This run uses the ASAP7 PDK with modified .lib files. The gates' delay, capacitance and power values were changed, so the results differ from those of the original ASAP7. The other PDK files (.lef, .gds, wire RC) are unchanged.

### config.mk
export PLATFORM = asap7
export DESIGN_NAME = output_layer_accumulator_flat
export DESIGN_NICKNAME = d
export VERILOG_FILES = /design/src/rtl/output_layer_accumulator_if.sv /design/src/rtl/output_layer_accumulator.sv /design/src/flat_wrapper.sv
export SDC_FILE = /design/constraint.sdc
export NUM_CORES = 2
export LEC_CHECK = 0
export BUFFER_PORTS_ARGS = -buffer_cell BUFx3_ASAP7_75t_R
export CAP_MARGIN = 20
export CORE_MARGIN = 1
export CORE_UTILIZATION = 40
export CORNER = WC
export CTS_BUF_LIST = BUFx2_ASAP7_75t_R BUFx4_ASAP7_75t_R BUFx8_ASAP7_75t_R
export DETAILED_ROUTE_END_ITERATION = 16
export PLACE_DENSITY = 0.67
export SYNTH_ARGS = -nofsm -noshare
export SYNTH_HDL_FRONTEND = slang
export SYNTH_SLANG_ARGS = --single-unit
export WC_NLDM_LIB_FILES = /design/modified/asap7sc7p5t_AO_RVT_SS_nldm_211120.lib /design/modified/asap7sc7p5t_INVBUF_RVT_SS_nldm_220122.lib /design/modified/asap7sc7p5t_OA_RVT_SS_nldm_211120.lib /design/modified/asap7sc7p5t_SIMPLE_RVT_SS_nldm_211120.lib /design/modified/asap7sc7p5t_SEQ_RVT_SS_nldm_220123.lib
### constraint.sdc
# times in ps, capacitances in fF
create_clock -name clk -period 2650 [get_ports clk]
set_clock_uncertainty 5 [all_clocks]
set_input_delay 397.5 -clock clk [delete_from_list [all_inputs] [get_ports clk]]
set_output_delay 397.5 -clock clk [all_outputs]
set_load 1 [all_outputs]
### src/rtl/output_layer_accumulator_if.sv
// Stream interface for the output-layer accumulator: pixel/weight beats in,
// clamped per-class score vector out, each with a valid/ready handshake.
interface output_layer_accumulator_if #(
   parameter int CLASSES = 10
);
   logic                     in_valid;
   logic                     in_ready;
   logic [7:0]               in_pixel;
   logic [CLASSES-1:0][7:0]  in_weights;
   logic                     out_valid;
   logic                     out_ready;
   logic [CLASSES-1:0][7:0]  result;

   modport master (
      output in_valid, in_pixel, in_weights, out_ready,
      input  in_ready, out_valid, result
   );

   modport slave (
      input  in_valid, in_pixel, in_weights, out_ready,
      output in_ready, out_valid, result
   );
endinterface

### src/rtl/output_layer_accumulator.sv
// Per-class MAC over IMG_SIZE beats, then shift/clamp into an 8-bit score
// vector that is held until the argmax stage takes it.
module output_layer_accumulator #(
   parameter int IMG_SIZE = 256,
   parameter int CLASSES  = 10,
   parameter int SHIFT    = 7
) (
   input  logic                        clk,
   input  logic                        rst,
   output_layer_accumulator_if.slave   bus
);
   localparam int CNT_W = $clog2(IMG_SIZE);
   localparam logic [CNT_W-1:0] LAST_CNT = CNT_W'(IMG_SIZE - 1);

   typedef enum logic {ACCUM, DONE} state_t;

   state_t           state_q, state_d;
   logic [CNT_W-1:0] beat_cnt_q, beat_cnt_d;
   logic             accept, last_beat, release_out;

   // in_ready is gated by rst so it stays low while reset is held.
   assign bus.in_ready  = (state_q == ACCUM) & ~rst;
   assign bus.out_valid = (state_q == DONE);
   assign accept        = bus.in_valid & bus.in_ready;
   assign last_beat     = (beat_cnt_q == LAST_CNT);
   assign release_out   = (state_q == DONE) & bus.out_ready;

   always_comb begin
      state_d    = state_q;
      beat_cnt_d = beat_cnt_q;
      unique case (state_q)
         ACCUM: begin
            if (accept) begin
               if (last_beat) begin
                  beat_cnt_d = '0;
                  state_d    = DONE;
               end else begin
                  beat_cnt_d = beat_cnt_q + 1'b1;
               end
            end
         end
         DONE: begin
            if (bus.out_ready) state_d = ACCUM;
         end
         default: state_d = ACCUM;
      endcase
   end

   always_ff @(posedge clk or posedge rst) begin
      if (rst) begin
         state_q    <= ACCUM;
         beat_cnt_q <= '0;
      end else begin
         state_q    <= state_d;
         beat_cnt_q <= beat_cnt_d;
      end
   end

   for (genvar i = 0; i < CLASSES; i++) begin : g_lane
      logic signed [23:0] acc_q, acc_d, sum, shifted;
      logic signed [16:0] px_s, w_s, prod;
      logic [7:0]         res_q, res_d, clamped;

      always_comb begin
         px_s    = 17'($signed({1'b0, bus.in_pixel}));
         w_s     = 17'($signed(bus.in_weights[i]));
         prod    = px_s * w_s;
         sum     = acc_q + 24'(prod);
         shifted = sum >>> SHIFT;
         if (shifted[23])                clamped = 8'd0;
         else if (shifted > 24'sd255)    clamped = 8'hFF;
         else                            clamped = shifted[7:0];

         acc_d = acc_q;
         res_d = res_q;
         if (release_out) begin
            acc_d = '0;
         end else if (accept) begin
            acc_d = sum;
            // The final beat's product goes straight into the result.
            if (last_beat) res_d = clamped;
         end
      end

      always_ff @(posedge clk or posedge rst) begin
         if (rst) begin
            acc_q <= '0;
            res_q <= '0;
         end else begin
            acc_q <= acc_d;
            res_q <= res_d;
         end
      end

      assign bus.result[i] = res_q;
   end
endmodule
### src/flat_wrapper.sv
// flat-port wrapper written by rule: the top's interface ports become plain ports
module output_layer_accumulator_flat 
#(
   parameter int IMG_SIZE = 256,
   parameter int CLASSES  = 10,
   parameter int SHIFT    = 7
)
  (clk, rst, bus_in_valid, bus_in_pixel, bus_in_weights, bus_out_ready, bus_in_ready, bus_out_valid, bus_result);
  output_layer_accumulator_if #(.CLASSES(CLASSES)) bus_i ();
  input  logic clk;
  input  logic rst;
  input wire logic [$bits(bus_i.in_valid)-1:0] bus_in_valid;
  input wire logic [$bits(bus_i.in_pixel)-1:0] bus_in_pixel;
  input wire logic [$bits(bus_i.in_weights)-1:0] bus_in_weights;
  input wire logic [$bits(bus_i.out_ready)-1:0] bus_out_ready;
  output wire logic [$bits(bus_i.in_ready)-1:0] bus_in_ready;
  output wire logic [$bits(bus_i.out_valid)-1:0] bus_out_valid;
  output wire logic [$bits(bus_i.result)-1:0] bus_result;
  assign bus_i.in_valid = bus_in_valid;
  assign bus_i.in_pixel = bus_in_pixel;
  assign bus_i.in_weights = bus_in_weights;
  assign bus_i.out_ready = bus_out_ready;
  assign bus_in_ready = bus_i.in_ready;
  assign bus_out_valid = bus_i.out_valid;
  assign bus_result = bus_i.result;
  output_layer_accumulator #(.IMG_SIZE(IMG_SIZE), .CLASSES(CLASSES), .SHIFT(SHIFT)) u_core (.clk(clk), .rst(rst), .bus(bus_i));
endmodule
### asap7_excerpts/config.mk
# From asap7/config.mk (excerpt)
# The design's config.mk overrides what is set with ?=.
export DONT_USE_CELLS          = *x1p*_ASAP7* *xp*_ASAP7*
export DONT_USE_CELLS          += SDF* ICG*
export IO_PLACER_H             ?= M4
export IO_PLACER_V             ?= M5
export PLACE_DENSITY ?= 0.60
export MIN_ROUTING_LAYER       ?= M2
export MIN_CLK_ROUTING_LAYER   ?= M4
export MAX_ROUTING_LAYER       ?= M7
### asap7_excerpts/tech.lef
# From asap7/lef/asap7_tech_1x_201209.lef (excerpt)
LAYER M1
  TYPE ROUTING ;
  DIRECTION VERTICAL ;
  PITCH 0.036 ;
  WIDTH 0.018 ;
END M1
LAYER M2
  TYPE ROUTING ;
  DIRECTION HORIZONTAL ;
  WIDTH 0.018 ;
  PITCH 0.045 0.036 ;
END M2
LAYER M3
  TYPE ROUTING ;
  DIRECTION VERTICAL ;
  PITCH 0.036 ;
  WIDTH 0.018 ;
END M3
LAYER M4
  TYPE ROUTING ;
  DIRECTION HORIZONTAL ;
  PITCH 0.048 ;
  WIDTH 0.024 ;
END M4
LAYER M5
  TYPE ROUTING ;
  DIRECTION VERTICAL ;
  PITCH 0.048 ;
  WIDTH 0.024 ;
END M5
LAYER M6
  TYPE ROUTING ;
  DIRECTION HORIZONTAL ;
  PITCH 0.064 ;
  WIDTH 0.032 ;
END M6
LAYER M7
  TYPE ROUTING ;
  DIRECTION VERTICAL ;
  PITCH 0.064 ;
  WIDTH 0.032 ;
  TYPE ROUTING ;
  DIRECTION VERTICAL ;
END M7
# From asap7/lef/asap7sc7p5t_28_R_1x_220121a.lef (excerpt)
SITE asap7sc7p5t
  CLASS CORE ;
  SIZE 0.054 BY 0.270 ;
END asap7sc7p5t
### asap7_excerpts/setRC.tcl
# From asap7/setRC.tcl (excerpt)
# kohm/um and fF/um, for estimates until the routed wires are extracted.
set_layer_rc -layer M2 -resistance 4.62311E-02 -capacitance 1.84542E-01
set_layer_rc -layer M3 -resistance 3.63251E-02 -capacitance 1.53955E-01
set_layer_rc -layer M4 -resistance 2.03083E-02 -capacitance 1.89434E-01
set_layer_rc -layer M5 -resistance 1.93005E-02 -capacitance 1.71593E-01
set_layer_rc -layer M6 -resistance 1.18619E-02 -capacitance 1.76146E-01
set_layer_rc -layer M7 -resistance 1.25311E-02 -capacitance 1.47030E-01
set_wire_rc -signal -resistance 3.23151E-02 -capacitance 1.73323E-01
set_wire_rc -clock -resistance 5.13971E-02 -capacitance 1.44549E-01
### asap7_excerpts/modified/cells.lib
/* Modified .lib (not the original ASAP7 values) */
/* Excerpt of the modified library that the flow read. It holds, for a selection of cell families,
   the type with the most instances after synthesis. Some cells of the worst setup path after layout
   are included. Some of that path's arcs have their delay table, with only the index points near
   the path's slews and loads. Where several tables fit an arc's edges, the slowest sets its delay;
   tables that set no delay on this path are left out. The other tables are samples, cut to their
   first index points. Units and nominal conditions, the same in each file, are given once. Other
   cells, attributes and tables are omitted. */
/* /design/modified/asap7sc7p5t_AO_RVT_SS_nldm_211120.lib (modified) */
library (asap7sc7p5t_AO_RVT_SS_nldm_211120) {
  delay_model : table_lookup;
  capacitive_load_unit (1,ff);
  leakage_power_unit : "1pW";
  time_unit : "1ps";
  voltage_unit : "1V";
  nom_voltage : 0.63;
  lu_table_template (delay_template_7x7_x1) {
    variable_1 : input_net_transition;
    variable_2 : total_output_net_capacitance;
  }
  cell (AO21x1_ASAP7_75t_R) {
    area : 0.08748;
    leakage_power () {
      value : 638.228;
    }
    pin (Y) {
      direction : output;
      function : "(A1 * A2) + (B)";
    }
    pin (A1) {
      direction : input;
      capacitance : 0.524796;
    }
    pin (A2) {
      direction : input;
      capacitance : 0.538817;
    }
    pin (B) {
      direction : input;
      capacitance : 0.539724;
    }
  }
  cell (AOI21x1_ASAP7_75t_R) {
    area : 0.11664;
    pin (Y) {
      direction : output;
      function : "(!A1 * !B) + (!A2 * !B)";
      timing () {
        related_pin : "B";
        timing_sense : negative_unate;
        timing_type : combinational;
        when : "(A1 * !A2)";
        cell_fall (delay_template_7x7_x1) {
          index_1 ("20, 40, 80");
          index_2 ("0.36, 0.72, 1.44");
          values ( \
            "9.26032, 10.666, 12.9932", \
            "12.3939, 14.3742, 17.4937", \
            "16.7808, 19.4483, 23.9801" \
          );
        }
      }
    }
    pin (A1) {
      direction : input;
      capacitance : 1.05004;
    }
    pin (A2) {
      direction : input;
      capacitance : 0.903059;
    }
    pin (B) {
      direction : input;
      capacitance : 1.08768;
    }
  }
}
/* /design/modified/asap7sc7p5t_INVBUF_RVT_SS_nldm_220122.lib (modified) */
library (asap7sc7p5t_INVBUF_RVT_SS_nldm_211120) {
  lu_table_template (delay_template_7x7_x1) {
    variable_1 : input_net_transition;
    variable_2 : total_output_net_capacitance;
  }
  cell (BUFx2_ASAP7_75t_R) {
    area : 0.0729;
    leakage_power () {
      value : 1414.43;
    }
    pin (Y) {
      direction : output;
      function : "A";
    }
    pin (A) {
      direction : input;
      capacitance : 0.460915;
    }
  }
  cell (BUFx6f_ASAP7_75t_R) {
    area : 0.1458;
    pin (Y) {
      direction : output;
      function : "A";
      timing () {
        related_pin : "A";
        timing_sense : positive_unate;
        timing_type : combinational;
        cell_fall (delay_template_7x7_x1) {
          index_1 ("40, 80, 160, 320");
          index_2 ("23.04, 46.08");
          values ( \
            "51.3914, 69.2924", \
            "61.6871, 79.5987", \
            "75.3857, 93.4954", \
            "93.1093, 111.457" \
          );
        }
      }
    }
    pin (A) {
      direction : input;
      capacitance : 1.01851;
    }
  }
  cell (INVx1_ASAP7_75t_R) {
    area : 0.04374;
    leakage_power () {
      value : 289.935;
    }
    pin (Y) {
      direction : output;
      function : "!A";
      timing () {
        related_pin : "A";
        timing_sense : negative_unate;
        timing_type : combinational;
        cell_rise (delay_template_7x7_x1) {
          index_1 ("20, 40, 80");
          index_2 ("0.72, 1.44, 2.88, 5.76");
          values ( \
            "17.3394, 22.8328, 33.4198, 54.3819", \
            "22.9912, 30.5819, 42.0726, 63.0954", \
            "30.4721, 41.0417, 56.9134, 80.4139" \
          );
        }
      }
    }
    pin (A) {
      direction : input;
      capacitance : 0.538252;
    }
  }
}
/* /design/modified/asap7sc7p5t_OA_RVT_SS_nldm_211120.lib (modified) */
library (asap7sc7p5t_OA_RVT_SS_nldm_211120) {
  lu_table_template (delay_template_7x7_x1) {
    variable_1 : input_net_transition;
    variable_2 : total_output_net_capacitance;
  }
  cell (OA211x2_ASAP7_75t_R) {
    area : 0.11664;
    pin (Y) {
      direction : output;
      function : "(A1 * B * C) + (A2 * B * C)";
      timing () {
        related_pin : "B";
        timing_sense : positive_unate;
        timing_type : combinational;
        when : "(A1 * A2 * C)";
        cell_fall (delay_template_7x7_x1) {
          index_1 ("10, 20, 40");
          index_2 ("1.44, 2.88, 5.76");
          values ( \
            "44.0388, 49.0813, 57.0049", \
            "46.6329, 51.6733, 59.5846", \
            "52.3227, 57.3597, 65.3092" \
          );
        }
      }
    }
    pin (A1) {
      direction : input;
      capacitance : 0.50682;
    }
    pin (A2) {
      direction : input;
      capacitance : 0.539171;
    }
    pin (B) {
      direction : input;
      capacitance : 0.408735;
    }
    pin (C) {
      direction : input;
      capacitance : 0.420175;
    }
  }
  cell (OAI21x1_ASAP7_75t_R) {
    area : 0.11664;
    leakage_power () {
      value : 1412.82;
    }
    pin (Y) {
      direction : output;
      function : "(!A1 * !A2) + (!B)";
    }
    pin (A1) {
      direction : input;
      capacitance : 1.15163;
    }
    pin (A2) {
      direction : input;
      capacitance : 0.979291;
    }
    pin (B) {
      direction : input;
      capacitance : 1.30767;
    }
  }
}
/* /design/modified/asap7sc7p5t_SIMPLE_RVT_SS_nldm_211120.lib (modified) */
library (asap7sc7p5t_SIMPLE_RVT_SS_nldm_211120) {
  lu_table_template (delay_template_7x7_x1) {
    variable_1 : input_net_transition;
    variable_2 : total_output_net_capacitance;
  }
  power_lut_template (power_template_7x7_x1) {
    variable_1 : input_transition_time;
    variable_2 : total_output_net_capacitance;
  }
  cell (AND2x2_ASAP7_75t_R) {
    area : 0.08748;
    leakage_power () {
      value : 1580.92;
    }
    pin (Y) {
      direction : output;
      function : "(A * B)";
    }
    pin (A) {
      direction : input;
      capacitance : 0.384847;
    }
    pin (B) {
      direction : input;
      capacitance : 0.421734;
    }
  }
  cell (AND5x1_ASAP7_75t_R) {
    area : 0.11664;
    pin (Y) {
      direction : output;
      function : "(A * B * C * D * E)";
      timing () {
        related_pin : "D";
        timing_sense : positive_unate;
        timing_type : combinational;
        cell_fall (delay_template_7x7_x1) {
          index_1 ("5, 10, 20");
          index_2 ("5.76, 11.52");
          values ( \
            "50.7166, 75.5041", \
            "52.1909, 76.9726", \
            "55.2917, 80.0955" \
          );
        }
      }
    }
    pin (A) {
      direction : input;
      capacitance : 0.413681;
    }
    pin (B) {
      direction : input;
      capacitance : 0.372454;
    }
    pin (C) {
      direction : input;
      capacitance : 0.371315;
    }
    pin (D) {
      direction : input;
      capacitance : 0.371068;
    }
    pin (E) {
      direction : input;
      capacitance : 0.403765;
    }
  }
  cell (FAx1_ASAP7_75t_R) {
    area : 0.20412;
    leakage_power () {
      value : 1753.18;
    }
    pin (CON) {
      direction : output;
      function : "(!A * !B) + (!A * !CI) + (!B * !CI)";
      internal_power () {
        related_pin : "CI";
        when : "(!A * B)";
        rise_power (power_template_7x7_x1) {
          index_1 ("5, 10, 20");
          index_2 ("0.72, 1.44, 2.88");
          values ( \
            "0.141067, 0.141569, 0.14223", \
            "0.140207, 0.141074, 0.141901", \
            "0.138022, 0.139103, 0.14042" \
          );
        }
      }
    }
    pin (SN) {
      direction : output;
      function : "(A * B * !CI) + (A * !B * CI) + (!A * B * CI) + (!A * !B * !CI)";
      timing () {
        related_pin : "B";
        timing_sense : non_unate;
        timing_type : combinational;
        cell_fall (delay_template_7x7_x1) {
          index_1 ("20, 40");
          index_2 ("1.44, 2.88, 5.76");
          values ( \
            "75.0342, 114.872, 192.829", \
            "80.0427, 119.669, 197.818" \
          );
        }
      }
    }
    pin (A) {
      direction : input;
      capacitance : 2.00089;
    }
    pin (B) {
      direction : input;
      capacitance : 2.18933;
    }
    pin (CI) {
      direction : input;
      capacitance : 1.66136;
    }
  }
  cell (NAND2x1_ASAP7_75t_R) {
    area : 0.08748;
    leakage_power () {
      value : 744.527;
    }
    pin (Y) {
      direction : output;
      function : "(!A) + (!B)";
      timing () {
        related_pin : "A";
        timing_sense : negative_unate;
        timing_type : combinational;
        cell_rise (delay_template_7x7_x1) {
          index_1 ("40, 80, 160, 320");
          index_2 ("0.72, 1.44, 2.88, 5.76");
          values ( \
            "25.4245, 30.5903, 39.5904, 56.7316", \
            "34.328, 41.3787, 52.9439, 71.1463", \
            "46.634, 56.3073, 72.0333, 96.7326", \
            "63.8131, 76.8659, 98.5938, 132.151" \
          );
        }
      }
    }
    pin (A) {
      direction : input;
      capacitance : 1.08213;
    }
    pin (B) {
      direction : input;
      capacitance : 1.0816;
    }
  }
  cell (NOR2x1_ASAP7_75t_R) {
    area : 0.08748;
    leakage_power () {
      value : 554.537;
    }
    pin (Y) {
      direction : output;
      function : "(!A * !B)";
      timing () {
        related_pin : "A";
        timing_sense : negative_unate;
        timing_type : combinational;
        cell_rise (delay_template_7x7_x1) {
          index_1 ("5, 10");
          index_2 ("0.72, 1.44");
          values ( \
            "18.5465, 24.7311", \
            "20.7171, 26.9477" \
          );
        }
      }
    }
    pin (A) {
      direction : input;
      capacitance : 1.13765;
    }
    pin (B) {
      direction : input;
      capacitance : 1.15634;
    }
  }
  cell (OR3x1_ASAP7_75t_R) {
    area : 0.08748;
    leakage_power () {
      value : 612.887;
    }
    pin (Y) {
      direction : output;
      function : "(A) + (B) + (C)";
      timing () {
        related_pin : "A";
        timing_sense : positive_unate;
        timing_type : combinational;
        cell_fall (delay_template_7x7_x1) {
          index_1 ("5, 10, 20");
          index_2 ("0.72, 1.44");
          values ( \
            "45.9171, 52.1946", \
            "46.7546, 53.0546", \
            "49.2784, 55.5769" \
          );
        }
      }
    }
    pin (A) {
      direction : input;
      capacitance : 0.686474;
    }
    pin (B) {
      direction : input;
      capacitance : 0.638629;
    }
    pin (C) {
      direction : input;
      capacitance : 0.63928;
    }
  }
  cell (TIEHIx1_ASAP7_75t_R) {
    area : 0.04374;
    leakage_power () {
      value : 0.58683;
    }
    pin (H) {
      direction : output;
      function : "1";
    }
  }
  cell (XNOR2x2_ASAP7_75t_R) {
    area : 0.16038;
    leakage_power () {
      value : 1246.38;
    }
    pin (Y) {
      direction : output;
      function : "(A * B) + (!A * !B)";
      internal_power () {
        related_pin : "B";
        when : "!A";
        rise_power (power_template_7x7_x1) {
          index_1 ("5, 10");
          index_2 ("1.44, 2.88, 5.76");
          values ( \
            "0.436473, 0.442701, 0.448729", \
            "0.432479, 0.438575, 0.444627" \
          );
        }
      }
    }
    pin (A) {
      direction : input;
      capacitance : 0.721753;
    }
    pin (B) {
      direction : input;
      capacitance : 0.687033;
    }
  }
  cell (XOR2x2_ASAP7_75t_R) {
    area : 0.16038;
    pin (Y) {
      direction : output;
      function : "(A * !B) + (!A * B)";
      timing () {
        related_pin : "A";
        timing_sense : negative_unate;
        timing_type : combinational;
        when : "B";
        cell_rise (delay_template_7x7_x1) {
          index_1 ("80, 160");
          index_2 ("1.44, 2.88, 5.76");
          values ( \
            "71.6465, 77.9877, 88.9857", \
            "84.8689, 91.2189, 102.173" \
          );
        }
      }
    }
    pin (A) {
      direction : input;
      capacitance : 0.677804;
    }
    pin (B) {
      direction : input;
      capacitance : 0.720925;
    }
  }
}
/* /design/modified/asap7sc7p5t_SEQ_RVT_SS_nldm_220123.lib (modified) */
library (asap7sc7p5t_SEQ_RVT_SS_nldm_220123) {
  lu_table_template (delay_template_7x7) {
    variable_1 : input_net_transition;
    variable_2 : total_output_net_capacitance;
  }
  power_lut_template (passive_power_template_7x1) {
    variable_1 : input_transition_time;
  }
  cell (DFFASRHQNx1_ASAP7_75t_R) {
    area : 0.37908;
    leakage_power () {
      value : 1401.54;
    }
    pin (QN) {
      direction : output;
      function : "IQN";
      timing () {
        related_pin : "CLK";
        timing_sense : non_unate;
        timing_type : rising_edge;
        cell_rise (delay_template_7x7) {
          index_1 ("5, 10, 20");
          index_2 ("0.72, 1.44, 2.88");
          values ( \
            "63.3453, 70.1752, 81.5005", \
            "64.8926, 71.7348, 83.0568", \
            "68.016, 74.8647, 86.1882" \
          );
        }
      }
    }
    pin (CLK) {
      direction : input;
      capacitance : 0.425302;
      internal_power () {
        when : "(!D * !RESETN * !SETN * !QN)";
        rise_power (passive_power_template_7x1) {
          index_1 ("5, 10, 20");
          values ( \
            "0.135852, 0.134845, 0.133252" \
          );
        }
      }
    }
    pin (D) {
      direction : input;
      capacitance : 0.517255;
    }
    pin (RESETN) {
      direction : input;
      capacitance : 0.689944;
    }
    pin (SETN) {
      direction : input;
      capacitance : 1.00588;
    }
    ff (IQN,IQNN) {
      clear : "!SETN";
      clocked_on : "CLK";
      next_state : "!D";
      preset : "!RESETN";
    }
  }
}
# results with the modified .lib
======== Cells and area after synthesis, for the excerpt's cell types ========
instances and area
  cell                           count  area (um2)
  INVx1                          812    35.517
  AND2x2                         623    54.500
  FAx1                           500    102.060
  XNOR2x2                        487    78.105
  NAND2x1                        392    34.292
  DFFASRHQNx1                    329    124.717
  BUFx2                          316    23.036
  AO21x1                         226    19.770
  OAI21x1                        188    21.928
  OR3x1                          173    15.134
  XOR2x2                         160    25.661
  NOR2x1                         134    11.722
  OA211x2                        72     8.398
  AOI21x1                        51     5.949
  AND5x1                         11     1.283
  BUFx6f                         6      0.875
  TIEHIx1                        1      0.044
  types not in the excerpt (32)  896    103.387
  all cells                      5,377  666.379

======== Slew, load and delay along the final worst setup path ========
With extracted wires. A load is pins plus wire; the timer also models wire resistance, so a delay can differ from the table's value at that load.
start of the path
  path kind ............................... input to register
  arrival at the input port ............... 397.5 ps
arcs
  cell            pins     edge in and out  input wire delay (ps)  input transition (ps)  fanout  load capacitance (fF)  cell delay (ps)
  BUFx4           A->Y     fall->fall       0.3                    1.1                    35      36.19                  67.1
  BUFx6f          A->Y     fall->fall       21.2                   126.7                  37      40.34                  69.0
  NAND2x1         A->Y     fall->rise       28.3                   118.5                  1       1.80                   51.9
  FAx1            CI->SN   rise->fall       0.2                    57.3                   1       1.93                   97.0
  FAx1            CI->SN   fall->fall       0.3                    88.1                   2       1.97                   106.5
  XOR2x2          A->Y     fall->rise       0.1                    90.8                   1       2.27                   77.0
  FAx1            B->SN    rise->fall       0.1                    28.9                   2       2.11                   95.5
  OR3x1           B->Y     fall->fall       0.1                    95.2                   2       3.35                   87.9
  NAND2x1         A->Y     fall->rise       0.4                    54.1                   1       2.26                   40.0
  FAx1            B->CON   rise->fall       0.1                    47.2                   1       0.59                   31.0
  INVx1           A->Y     fall->rise       0.0                    32.7                   1       1.70                   29.7
  FAx1            CI->CON  rise->fall       0.1                    37.4                   2       1.50                   34.1
  [3 not listed]  -        -                -                      -                      -       -                      -
  AOI21x1         B->Y     rise->fall       0.2                    44.6                   1       0.64                   14.5
  OA21x2          A1->Y    fall->fall       0.0                    16.8                   2       1.97                   33.3
  OR3x1           A->Y     fall->fall       0.1                    16.7                   1       0.45                   46.1
  OA211x2         B->Y     fall->fall       0.0                    18.0                   2       1.29                   45.5
  AO32x1          A2->Y    fall->fall       0.1                    18.8                   3       2.31                   41.8
  AND5x2          D->Y     fall->fall       0.3                    26.1                   2       3.49                   46.9
  OR3x1           C->Y     fall->fall       0.2                    23.9                   1       0.48                   51.5
  AND5x1          D->Y     fall->fall       0.0                    18.5                   1       0.67                   32.9
  OR5x1           A->Y     fall->fall       0.0                    11.9                   2       1.28                   74.1
  OR5x1           E->Y     fall->fall       0.1                    36.7                   8       5.74                   127.6
  OA211x2         A2->Y    fall->fall       1.3                    90.2                   1       0.62                   56.2
  AO21x2          B->Y     fall->fall       0.0                    21.2                   1       0.56                   29.3
at the end point
  arrival time ............................ 1,944.6 ps
  data required time ...................... 2,758.0 ps
  path slack .............................. 813.4 ps

# results with the modified .lib
==> impl_metrics.toml <==
[critical_path]
crit_fanout = 37
worst-endpoint-required_ps = 2758
critical_path.n_buffers_inverters = 5
endpoint_kind = "register"
slowest_stage = "OR5x1"
path_common_cell = "FAx1"
critical_path_class = "input pin to register"
cpLargestDelayFamily = "simple AND/OR/NAND/NOR gates"
critical_path.max_stage_delay_ps = 128
cp-start-kind = "input pin"
crit_arrival_ps = 1945

[routing]
dr.pass1.iters = 4
vias = 45700
drt-wirelength-per-cell_um = 2.45
postRouteAntennaNets = 0
dr.first_iter.drc_count = 1023
drcViolationCount = 0
routed_wirelength_mm = 14.9
drt_via_density = 7.52

[cells_and_area]
layout_common_cells = "811 x INVx1, 623 x AND2x2, 500 x FAx1, 487 x XNOR2x2, 391 x NAND2x1"
layout-drive-gt1-share_pct = 36.1
final-seq-area_um2 = 125
layout.nets = 6245
multi_input_area_um2 = 482
fillers = 8177
antennaDiodeCount = 0
synthToLayoutAreaGrowth_pct = 5.36
layout_commonest_cell = "INVx1"

[synthesis]
synth_top_flop_cell = "DFFASRHQNx1"
yosysWarningCount = 1
synth-seq-area-share_pct = 18.7
synth.cell_area_um2 = 666
synthDistinctLibCells = 49
synth.ff_latch_count = 329
syn-instance-count = 5377
synthesized_area_divided_by_synthesized_cell_count_um2 = 0.124
asyncSetResetFlopFracSynth_pct = 100

[global_routing]
grt_pass1_wl_mm = 23.1
grt_pass1_vias = 43300
grt_start_max_net_pins = 72
overflow = 0
grt.total_usage_pct = 9.67

[floorplanning]
start_util_pct = 40.4
floorplan.core_area_um2 = 1650
io-pin-count = 174
die_y_um = 42.8
chipWidth_um = 42.8
fp.dieArea_um2 = 1830
num_rows = 150

[timing]
timing_hold_violations_final = 0
min_period_over_period_pct = 69.3
setup-tns-final_ps = 0
max_slew_margin_pct = 17.6
tightest_slew_ps = 264
rsz0062_at_grt = "no"
final.setup.worst_slack_ps = 813
period_minus_slack_ps = 1837
final-max-slew-violation-count = 0
setup_viol_count_final = 0
max_clock_freq_mhz = 544

[clocking]
cts_hold_buf = 0
clk_buf_depth = 3
clock_tree_from_tritoncts = "done"
clkSlewWorstSetupHoldPaths_ps = 19
root_buffer = "BUFx8"
cts_num_sinks = 329
cts_setup_buffers = 0
htree_levels = 2
postCtsResizedCells = 0
clock_latency_ps = 128
tritoncts_buffer_count = 55

[status]
run_status = "completed"

[hold_path]
worst_hold_path_type = "register to register"

[placement]
portBuffers = 173
finalWeightedCongestion = 0.578
place_worst_setup_slack_ps = 710
hpwlAfterDp_mm = 11.1

[flow_run]
cap_viol_max_count = 0
synth_stat cells, types with 3 or more instances:
| cell type | n | area (µm²) |
|---|---|---|
| INVx1 | 812 | 35.5 |
| AND2x2 | 623 | 54.5 |
| FAx1 | 500 | 102 |
| XNOR2x2 | 487 | 78.1 |
| NAND2x1 | 392 | 34.3 |
| DFFASRHQNx1 | 329 | 125 |
| BUFx2 | 316 | 23.0 |
| AO21x1 | 226 | 19.8 |
| AND3x1 | 192 | 16.8 |
| OAI21x1 | 188 | 21.9 |
| OR3x1 | 173 | 15.1 |
| XOR2x2 | 160 | 25.7 |
| OA21x2 | 146 | 14.9 |
| NOR2x1 | 134 | 11.7 |
| OR2x2 | 99 | 8.66 |
| MAJx2 | 83 | 10.9 |
| OA211x2 | 72 | 8.40 |
| AND4x1 | 61 | 6.23 |
| AOI21x1 | 51 | 5.95 |
| OAI22x1 | 48 | 7.00 |
| OR4x1 | 43 | 4.39 |
| OA22x2 | 25 | 3.65 |
| AO32x1 | 24 | 2.80 |
| NAND3x1 | 21 | 3.37 |
| AO22x1 | 18 | 2.36 |
| AOI22x1 | 18 | 2.62 |
| NOR3x1 | 17 | 2.73 |
| OR5x1 | 16 | 1.87 |
| AOI211x1 | 14 | 2.45 |
| AO221x1 | 13 | 1.90 |
| AO31x2 | 13 | 3.03 |
| AND5x1 | 11 | 1.28 |
| XNOR2x1 | 11 | 1.92 |
| OA31x2 | 7 | 1.53 |
| AO211x2 | 6 | 1.40 |
| BUFx6f | 6 | 0.875 |
| INVx2 | 4 | 0.233 |
| AOI221x1 | 3 | 0.612 |
| BUFx3 | 3 | 0.262 |
state kept, by name, indices dropped and copies added, names as in the netlist:
signal,cells
u_core.g_lane.acc_q,240
u_core.g_lane.res_q,80
u_core.beat_cnt_q,8
u_core.bus.out_valid,1
logic make-up after synthesis:
group	share of synthesized area (%)
compound gates	15.1
xor+xnor	15.9
fa+ha+maj	17.0
buf+inv	9.00
flops	18.7
other cells	0.00656
simple gates	24.3
metrics by stage:
step / area (µm²) / cells / hold WS [ps] / utilization (%)
after global placement: 687 / 5970 / 63.6 / 41.6
after floorplan: 681 / 5705 / 60.7 / -
after global routing: 702 / 6073 / 68.0 / 42.5
after CTS: 702 / 6073 / 64.6 / 42.5
after detailed placement: 688 / 5972 / 64.5 / 41.6
final: 702 / 6073 / 65.0 / 42.5
worst paths after layout:
kind,from,to,slack [ps],cells after the start
setup reg to reg,u_core.g_lane[2].acc_q[5],u_core.g_lane[2].res_q[0],1235,24
min in group asynchronous,rst,u_core.g_lane[5].acc_q[20],292,2
max in group asynchronous,rst,u_core.g_lane[1].acc_q[22],2052,4
hold reg to reg,u_core.g_lane[0].acc_q[9],u_core.g_lane[0].acc_q[9],65,1
setup / recovery,bus_in_pixel[4],u_core.g_lane[2].res_q[0],813,27
hold / removal,u_core.g_lane[0].acc_q[9],u_core.g_lane[0].acc_q[9],65,1
metal layers:
layer | up-vias | routed length, µm | GRT usage, %
M1 | 16200 | - | -
M2 | 26900 | 5300 | 22.1
M5 | 0 | 560 | 2.48
M7 | - | 0 | 0
M6 | 0 | 0 | 0
M4 | 238 | 1440 | 2.05
M3 | 2334 | 7570 | 20.4
final cells by class:
| type | count | area share [%] |
|---|---|---|
| Clock buffer | 86 | 1.91 |
| Clock inverter | 15 | 0.154 |
| Inverter | 817 | 5.11 |
| Multi-Input combinational cell | 3905 | 68.6 |
| Sequential cell | 329 | 17.8 |
| Tap cell | 376 | 1.56 |
| Tie cell | 329 | 2.05 |
| Timing Repair Buffer | 216 | 2.85 |
worst reg2reg max path, stage by stage, from the launching register on:
cell         delay (ps)
DFFASRHQNx1          95
FAx1                 97
FAx1                107
XOR2x2               77
FAx1                 96
OR3x1                88
NAND2x1              40
FAx1                 31
INVx1                30
FAx1                 34
INVx1                36
FAx1                 35
INVx1                36
AOI21x1              15
OA21x2               33
OR3x1                46
OA211x2              46
AO32x1               42
AND5x2               47
OR3x1                52
AND5x1               33
OR5x1                74
OR5x1               128
OA211x2              57
AO21x2               29
Power is left out: the tool's default activity adds up to more than one toggle a clock period on the data nets, which glitch-free logic cannot reach.
